### src/rtl/counter_run_controller.sv
// Run sequencer for the 8-bit T-flip-flop counter: paced enable pulses, active-low clear,
// start/pause/clear control and target-match stop or auto-reload.
module counter_run_controller #(
    parameter int unsigned DIV_WIDTH = 26,
    parameter int unsigned DIV_MAX   = 49_999_999,
    parameter int unsigned CNT_WIDTH = 8
) (
    input  logic                 clock,
    input  logic                 reset,
    input  logic                 start_i,
    input  logic                 pause_i,
    input  logic                 clear_i,
    input  logic                 auto_reload,
    input  logic [CNT_WIDTH-1:0] target,
    input  logic [CNT_WIDTH-1:0] count_in,
    output logic                 cnt_enable,
    output logic                 cnt_clear_b,
    output logic                 busy,
    output logic                 done,
    output logic [1:0]           state
);

    typedef enum logic [1:0] {
        IDLE  = 2'd0,
        RUN   = 2'd1,
        PAUSE = 2'd2,
        DONE  = 2'd3
    } state_t;

    localparam logic [DIV_WIDTH-1:0] DIV_RELOAD = DIV_WIDTH'(DIV_MAX);

    state_t               cur_q, cur_d;
    logic [DIV_WIDTH-1:0] div_q, div_d;
    logic                 en_q, en_d;
    logic                 clr_b_q, clr_b_d;
    logic                 done_q, done_d;
    logic                 busy_q;
    logic                 step_d;
    logic                 match;

    // Only compare the value produced by the previous step, never a freshly cleared one.
    assign match = step_d && (count_in == target) && (cur_q == RUN);

    always_comb begin
        cur_d   = cur_q;
        div_d   = div_q;
        en_d    = 1'b0;
        clr_b_d = 1'b1;
        done_d  = 1'b0;

        if (clear_i) begin
            cur_d   = IDLE;
            div_d   = DIV_RELOAD;
            clr_b_d = 1'b0;
        end else if (pause_i && (cur_q == RUN)) begin
            cur_d = PAUSE;
        end else if (start_i && (cur_q != RUN)) begin
            cur_d = RUN;
            if (cur_q != PAUSE) begin
                div_d = DIV_RELOAD;
            end
            if (cur_q == DONE) begin
                clr_b_d = 1'b0;
            end
        end else if (cur_q == RUN) begin
            if (match) begin
                done_d = 1'b1;
                if (auto_reload) begin
                    div_d   = DIV_RELOAD;
                    clr_b_d = 1'b0;
                end else begin
                    cur_d = DONE;
                end
            end else if (div_q == '0) begin
                div_d = DIV_RELOAD;
                en_d  = 1'b1;
            end else begin
                div_d = div_q - DIV_WIDTH'(1);
            end
        end

        if (!clr_b_d) begin
            en_d = 1'b0;
        end
    end

    always_ff @(posedge clock) begin
        if (reset) begin
            cur_q   <= IDLE;
            div_q   <= DIV_RELOAD;
            en_q    <= 1'b0;
            clr_b_q <= 1'b0;
            done_q  <= 1'b0;
            busy_q  <= 1'b0;
            step_d  <= 1'b0;
        end else begin
            cur_q   <= cur_d;
            div_q   <= div_d;
            en_q    <= en_d;
            clr_b_q <= clr_b_d;
            done_q  <= done_d;
            busy_q  <= (cur_d == RUN);
            step_d  <= en_q;
        end
    end

    assign cnt_enable  = en_q;
    assign cnt_clear_b = clr_b_q;
    assign busy        = busy_q;
    assign done        = done_q;
    assign state       = cur_q;

endmodule

### config.mk
export PLATFORM = ihp-sg13g2
export DESIGN_NAME = counter_run_controller
export DESIGN_NICKNAME = d
export VERILOG_FILES = /design/src/rtl/counter_run_controller.sv
export SDC_FILE = /design/constraint.sdc
export NUM_CORES = 1
export LEC_CHECK = 0
export ABC_AREA = 1
export BUFFER_PORTS_ARGS = -buffer_cell sg13g2_buf_2
export CORE_MARGIN = 20
export CORE_UTILIZATION = 62
export DETAILED_ROUTE_END_ITERATION = 6
export GPL_ROUTABILITY_DRIVEN = 0
export HOLD_SLACK_MARGIN = 0.03
export PLACE_DENSITY = 0.87
export SYNTH_ARGS = -nofsm -noshare
export SYNTH_HDL_FRONTEND = slang
export SYNTH_SLANG_ARGS = --single-unit
### constraint.sdc
create_clock -name clock -period 2.8 [get_ports clock]
set_clock_uncertainty 0.2 [all_clocks]
set_input_delay 0.14 -clock clock [delete_from_list [all_inputs] [get_ports clock]]
set_output_delay 0.14 -clock clock [all_outputs]
set_load 0.02 [all_outputs]
==> reports/qor.yml, run 1 <==
nNetsFinal: 349
synth_top_area_share: 0.462
dp_hpwl_mm: 4.71
critPathLaunch: "reset"
hold_slack_ps: 77.0
layout-drive-gt1-share: 0.175
fin_ws_ps: 1090
path_max_fanout: 8
wl_mm: 6.08
drv_cap: 0
utilization: 0.781
core_sq_mm: 0.00538
port_buffers: 27
grt_overflow: 0
cts-root-buf: "buf_4"
crit_end: "div_q[0]"
avgSynthCellArea_sq_um: 13.9
yosys-top-cells-area: "dfrbpq_1 46%, nand2_1 11%, nand3_1 8.3%"
r2r-end: "div_q[0]"
ios: 28
grt_start_max_net_pins: 9
peakVddDrop_uv: 1990
grt_pass1_wl_mm: 10.0
syn_inst: 251
clock_latency_ps: 230
rsz0062_at_grt: "no"
p_leak_nw: 95.1
dr_total_vias: 1725
synth_cell_type_count: 29
h-tree-depth: 3
cts_setup_buffers: 0
yosysSeqAreaShare: 0.462
cts_tree: "built"
crit_path_start_kind: "primary input"
max_freq_mhz: 585
drc: 0
slew_headroom: 0.870
setup-tns-final_ps: 0
ys_ff_latch: 33
die_w_microns: 115
rr_startpoint: "state[0]"
slew_viol_final: 0
fin_crit_ps: 1710
path_class: "in -> reg"
status: "complete, no violations"
post-place-ws_ps: 1150
reg2reg_depth: 10
crit_required_ps: 2700
dr.pass1.iters: 4
fanout_violations: 0
start_util: 0.651
r2r_slack_ps: 1120
yosysWarnings: 1
n_antenna_cell: 0
cp-end-kind: "flip-flop"
clk_path_buf_depth: 2
antenna_found_initial: 0
drtAntennaViolNets: 0
synthesis.area_sq_mm: 0.00350
clk_pin_slew_ps: 40
wl_per_cell_microns: 18.3
viasPerCell: 5.20
crit_arrival_ps: 1610
clock-sinks: 33
finalSetupViolCount: 0
drt_iter0_drc: 107
worst_pin_slew_ps: 325
die_y_microns: 115
rows: 19
die_area_sq_mm: 0.0133
grt_usage: 0.0715
grt_pass1_vias: 1698
cts_buffers: 9
synthToLayoutAreaGrowth_pct: 20.0
nFillCells: 248
well_tap_count: 0
fin_crit_sh: 0.611
yosys.area.top_type: "dfrbpq_1"
hold_class: "in -> reg"
total_power_mw: 0.915
hold_viol: 0
p_per_area_mw_per_mm2: 218
registers in the layout (all words and copies together) (netlist names):
register     cells
done             1
state            2
cnt_enable       1
busy             1
div_q           26
cnt_clear_b      1
step_d           1
Yosys cell counts:
cell type,number
nand2_1,52
dfrbpq_1,33
nand3_1,32
inv_1,27
nor2_1,22
o21ai_1,12
nand2b_1,11
a21oi_1,10
nor3_1,8
nand2_2,5
nor2_2,5
nor2b_1,5
nor2b_2,3
nor3_2,3
xnor2_1,3
buf_2,2
buf_8,2
inv_2,2
inv_4,2
nand3b_1,2
nand4_1,2
a21oi_2,1
a221oi_1,1
a22oi_1,1
and2_1,1
buf_4,1
nor4_1,1
nor4_2,1
tiehi,1
metrics by stage:
stage	area [sq um]	instances
floorplan	3730	283
global placement	3930	310
detailed placement	3930	310
CTS	4200	332
global route	4200	332
finish	4200	332
cell families (layout without fill, tap and decap cells):
family                    after synthesis  after routing  synth area share
AOI/OAI and AO/OA                      25             25            0.0684
xor gates and xnor gates                3              3            0.0124
buffers and inverters                  36             85            0.0752
DFF                                    33             33             0.462
other                                   1             33           0.00207
and+or+nand+nor                       153            153             0.380
placed cells by master (no fill, tap or decap):
| master | netlist | final |
|---|---|---|
| a21oi_1 | 10 | 10 |
| nand2_1 | 52 | 52 |
| inv_1 | 27 | 34 |
| and2_1 | 1 | 1 |
| buf_2 | 2 | 27 |
| o21ai_1 | 12 | 12 |
| a22oi_1 | 1 | 1 |
| nand4_1 | 2 | 2 |
| nor3_2 | 3 | 3 |
| nor4_1 | 1 | 1 |
| buf_4 | 1 | 9 |
| nand3b_1 | 2 | 2 |
| nor2b_1 | 5 | 5 |
| dfrbpq_1 | 33 | 33 |
| nor2_2 | 5 | 5 |
| inv_4 | 2 | 2 |
| nand2_2 | 5 | 5 |
| nor2b_2 | 3 | 3 |
| dlygate4sd3_1 | 0 | 6 |
| xnor2_1 | 3 | 3 |
| buf_1 | 0 | 5 |
| nor4_2 | 1 | 1 |
| nor3_1 | 8 | 8 |
| a221oi_1 | 1 | 1 |
| nor2_1 | 22 | 22 |
| inv_2 | 2 | 2 |
| tiehi | 1 | 33 |
| a21oi_2 | 1 | 1 |
| nand3_1 | 32 | 32 |
| nand2b_1 | 11 | 11 |
how the worst min path moves through the flow:
stage	start	cells after the start	to
6_report	auto_reload	4	cnt_clear_b
5_1_grt	auto_reload	5	state[1]
4_1_cts	auto_reload	4	cnt_clear_b
3_5_place_dp	reset	2	step_d
3_3_place_gp	reset	2	step_d
2_1_floorplan	reset	1	step_d
worst max-delay path, stage by stage:
cell and delay, ps:
dlygate4sd3_1 370, buf_2 90, nor2_1 260, inv_1 210
a21oi_2 210, buf_1 220, nand3_1 110
repair_timing:
action,CTS,global route
hold endpoints to repair,9,0
hold buffers,6,0
resized for setup,0,0
routing by layer:
metal	track usage	part of all wire	wire (microns)
Metal4	0	0.029	179
Metal5	0	0	0
Metal2	0.201	0.57	3470
Metal3	0.0978	0.40	2430
cell type report:
type / count / area, sq um / area share
clock buffers: 9 / 131 / 0.0311
clock inverters: 7 / 38.1 / 0.00907
inverters: 31 / 183 / 0.0436
multi-input cells: 181 / 1610 / 0.384
flip-flops and latches: 33 / 1620 / 0.385
tie cells: 33 / 240 / 0.0570
repair buffers: 38 / 379 / 0.0903
power breakdown:
part	switching (mW)	total [mW]	internal [mW]
registers	0.00267	0.608	0.605
clock network	0.119	0.244	0.125
logic	0.0376	0.0629	0.0253
total	0.159	0.915	0.756
No activity file was read; power rests on OpenSTA's default activity.
==> run 2, diff against run 1 <==
- CORE_UTILIZATION: 62 -> 58
- PLACE_DENSITY: 0.87 -> 0.82
- clock period: 2.8 -> 1.6 ns (I/O delays scaled with it)
==> reports/qor.yml, run 2 (synthesis gave the netlist of run 1 again) <==
largest-register: "div_q"
ios: 28  # unchanged
status: "complete, no violations"
rows: 19  # unchanged
p_sw_frac: 0.170  # -0.00329
wl_per_cell_microns: 17.4  # -4.8%
hold_viol: 0  # unchanged
power_frac_seq: 0.661  # -0.004
peakVddDrop_uv: 6400  # +220%
viasPerCell: 4.99  # -4.0%
rr_startpoint: "state[1]"
dr.pass1.iters: 4  # unchanged
wl_mm: 6.08  # +0.12%
grt_pass1_wl_mm: 9.88  # -1.2%
crit_path_start_kind: "flip-flop"
clk_path_buf_depth: 2  # unchanged
path_max_fanout: 6  # -2
hp-start: "cnt_enable"
comb_power_share: 0.078  # +0.009
n_antenna_cell: 0  # unchanged
largest_register_ffs: 26  # unchanged
max_freq_mhz: 683
instances_no_fill: 349  # +5.1%
die_area_sq_mm: 0.0138  # +4.5%
r2r-end: "div_q[6]"
crit_arrival_ps: 1360  # -250 ps
clockPowerShare: 0.261  # -0.005
fanout_violations: 0  # unchanged
slew_headroom: 0.930  # +0.0601
cts_buffers: 9  # unchanged
finalSetupViolCount: 0  # unchanged
dr_wl_metal4_microns: 188  # +5.0%
fin_ws_ps: 136  # -954 ps
hold_slack_ps: 73.6  # -3.47 ps
hold_class: "reg -> reg"
h-tree-depth: 3  # unchanged
drtAntennaViolNets: 0  # unchanged
core_sq_mm: 0.00555  # +3.2%
dpl.cell_count: 318  # +2.6%
r2r_slack_ps: 140  # -980 ps
clk_pin_slew_ps: 40  # about the same
grt_overflow: 0  # unchanged
clock-sinks: 33  # unchanged
post-place-ws_ps: 65.1  # -1090 ps
antenna_found_initial: 0  # unchanged
nFillCells: 268  # +8.1%
grt_usage: 0.0647  # -0.00680
crit_required_ps: 1500  # -1200 ps
wl_metal3_mm: 2.23  # -7.9%
nNetsFinal: 366  # +4.9%
synthToLayoutAreaGrowth_pct: 25.5
reg2reg_depth: 11  # +1
hold_end: "step_d"
total_power_mw: 1.61  # +76%
fin_crit_sh: 0.915
switchingPower_mw: 0.274  # +73%
cts_tree: "built"
dr_total_vias: 1741  # +0.93%
well_tap_count: 0  # unchanged
drv_cap: 0  # unchanged
slew_viol_final: 0  # unchanged
hold_path_depth: 1  # -3
layout-drive-gt1-share: 0.203  # +0.0287
start_util: 0.631  # -0.0202
grt_start_max_net_pins: 9  # unchanged
grt_pass1_vias: 1745  # +2.8%
drc: 0  # unchanged
critPathLaunch: "state[1]"
clock_latency_ps: 220  # about the same
metal2_length_mm: 3.66  # +5.4%
port_buffers: 27  # unchanged
cp-end-kind: "flip-flop"
fin_crit_ps: 1460
p_per_area_mw_per_mm2: 366  # +68%
worst_pin_slew_ps: 174  # -151 ps
die_w_microns: 118  # +2.2%
dp_hpwl_mm: 4.72  # +0.27%
drt_iter0_drc: 54  # -50%
cts-root-buf: "buf_4"
p_leak_nw: 92.0  # -3.2%
path_class: "reg -> reg"
final_common_cell: "nand2_1"
die_y_microns: 118  # +2.2%
layout_common_cells: "51 x nand2_1, 34 x inv_1, 33 x tiehi, 32 x nand3_1, 32 x dfrbpq_1"
p_int_mw: 1.34  # +77%
## run 2: worst max-delay path, stage by stage, from the launching register on
cell and delay (ps):
dfrbpq_2 210, inv_4 40, nand2_2 40, buf_1 110, nor2_2 70, a21oi_2 80
nor2b_2 130, buf_4 110, buf_1 120, nand2_1 90, nand2_1 50, nand3_1 80
## run 2: routing by layer
layer,up-vias,track usage,share of wire
Metal5,-,0,0
Metal4,0,0,0.031
Metal3,26,0.0907,0.37
Metal2,721,0.179,0.60
Metal1,994,-,-
## run 2: worst max path at each step
stage	slack (ps)	end	cells after the start
after detailed placement	70	div_q[25]	9
after global placement	80	div_q[25]	9
after CTS	40	div_q[25]	9
final	140	div_q[6]	11
after floorplan	130	div_q[19]	11
after global routing	-10	div_q[13]	12
## run 2: layout make-up
cell class | instances | area, sq um | area share
Multi-Input combinational cell | 181 | 1630 | 0.372
Sequential cell | 33 | 1620 | 0.368
Inverter | 31 | 183 | 0.0417
Clock inverter | 7 | 38.1 | 0.00867
Clock buffer | 9 | 131 | 0.0297
Timing Repair Buffer | 55 | 550 | 0.125
Tie cell | 33 | 240 | 0.0545
## run 2: what timing repair did
item,in CTS,in global routing
endpoints found under the hold margin,10,0
resized for setup,0,9
setup buffers,0,8
setup endpoints to repair,0,22
hold buffers,7,0
## run 2: power by group through the flow
stage / registers [mW] / clock network (mW) / logic, mW
after floorplan: 1.08 / 0 / 0.0679
after global placement: 1.07 / 0 / 0.105
after detailed placement: 1.07 / 0 / 0.106
after CTS: 1.06 / 0.436 / 0.115
after global routing: 1.06 / 0.466 / 0.140
final: 1.06 / 0.420 / 0.126
## run 2: metrics by stage
stage / TNS, ps / util / cell area, sq um
floorplan: 0 / - / 3730
global placement: 0 / 0.723 / 4010
detailed placement: 0 / 0.723 / 4010
CTS: 0 / 0.774 / 4290
global route: -12.1 / 0.791 / 4390
finish: 0 / 0.791 / 4390
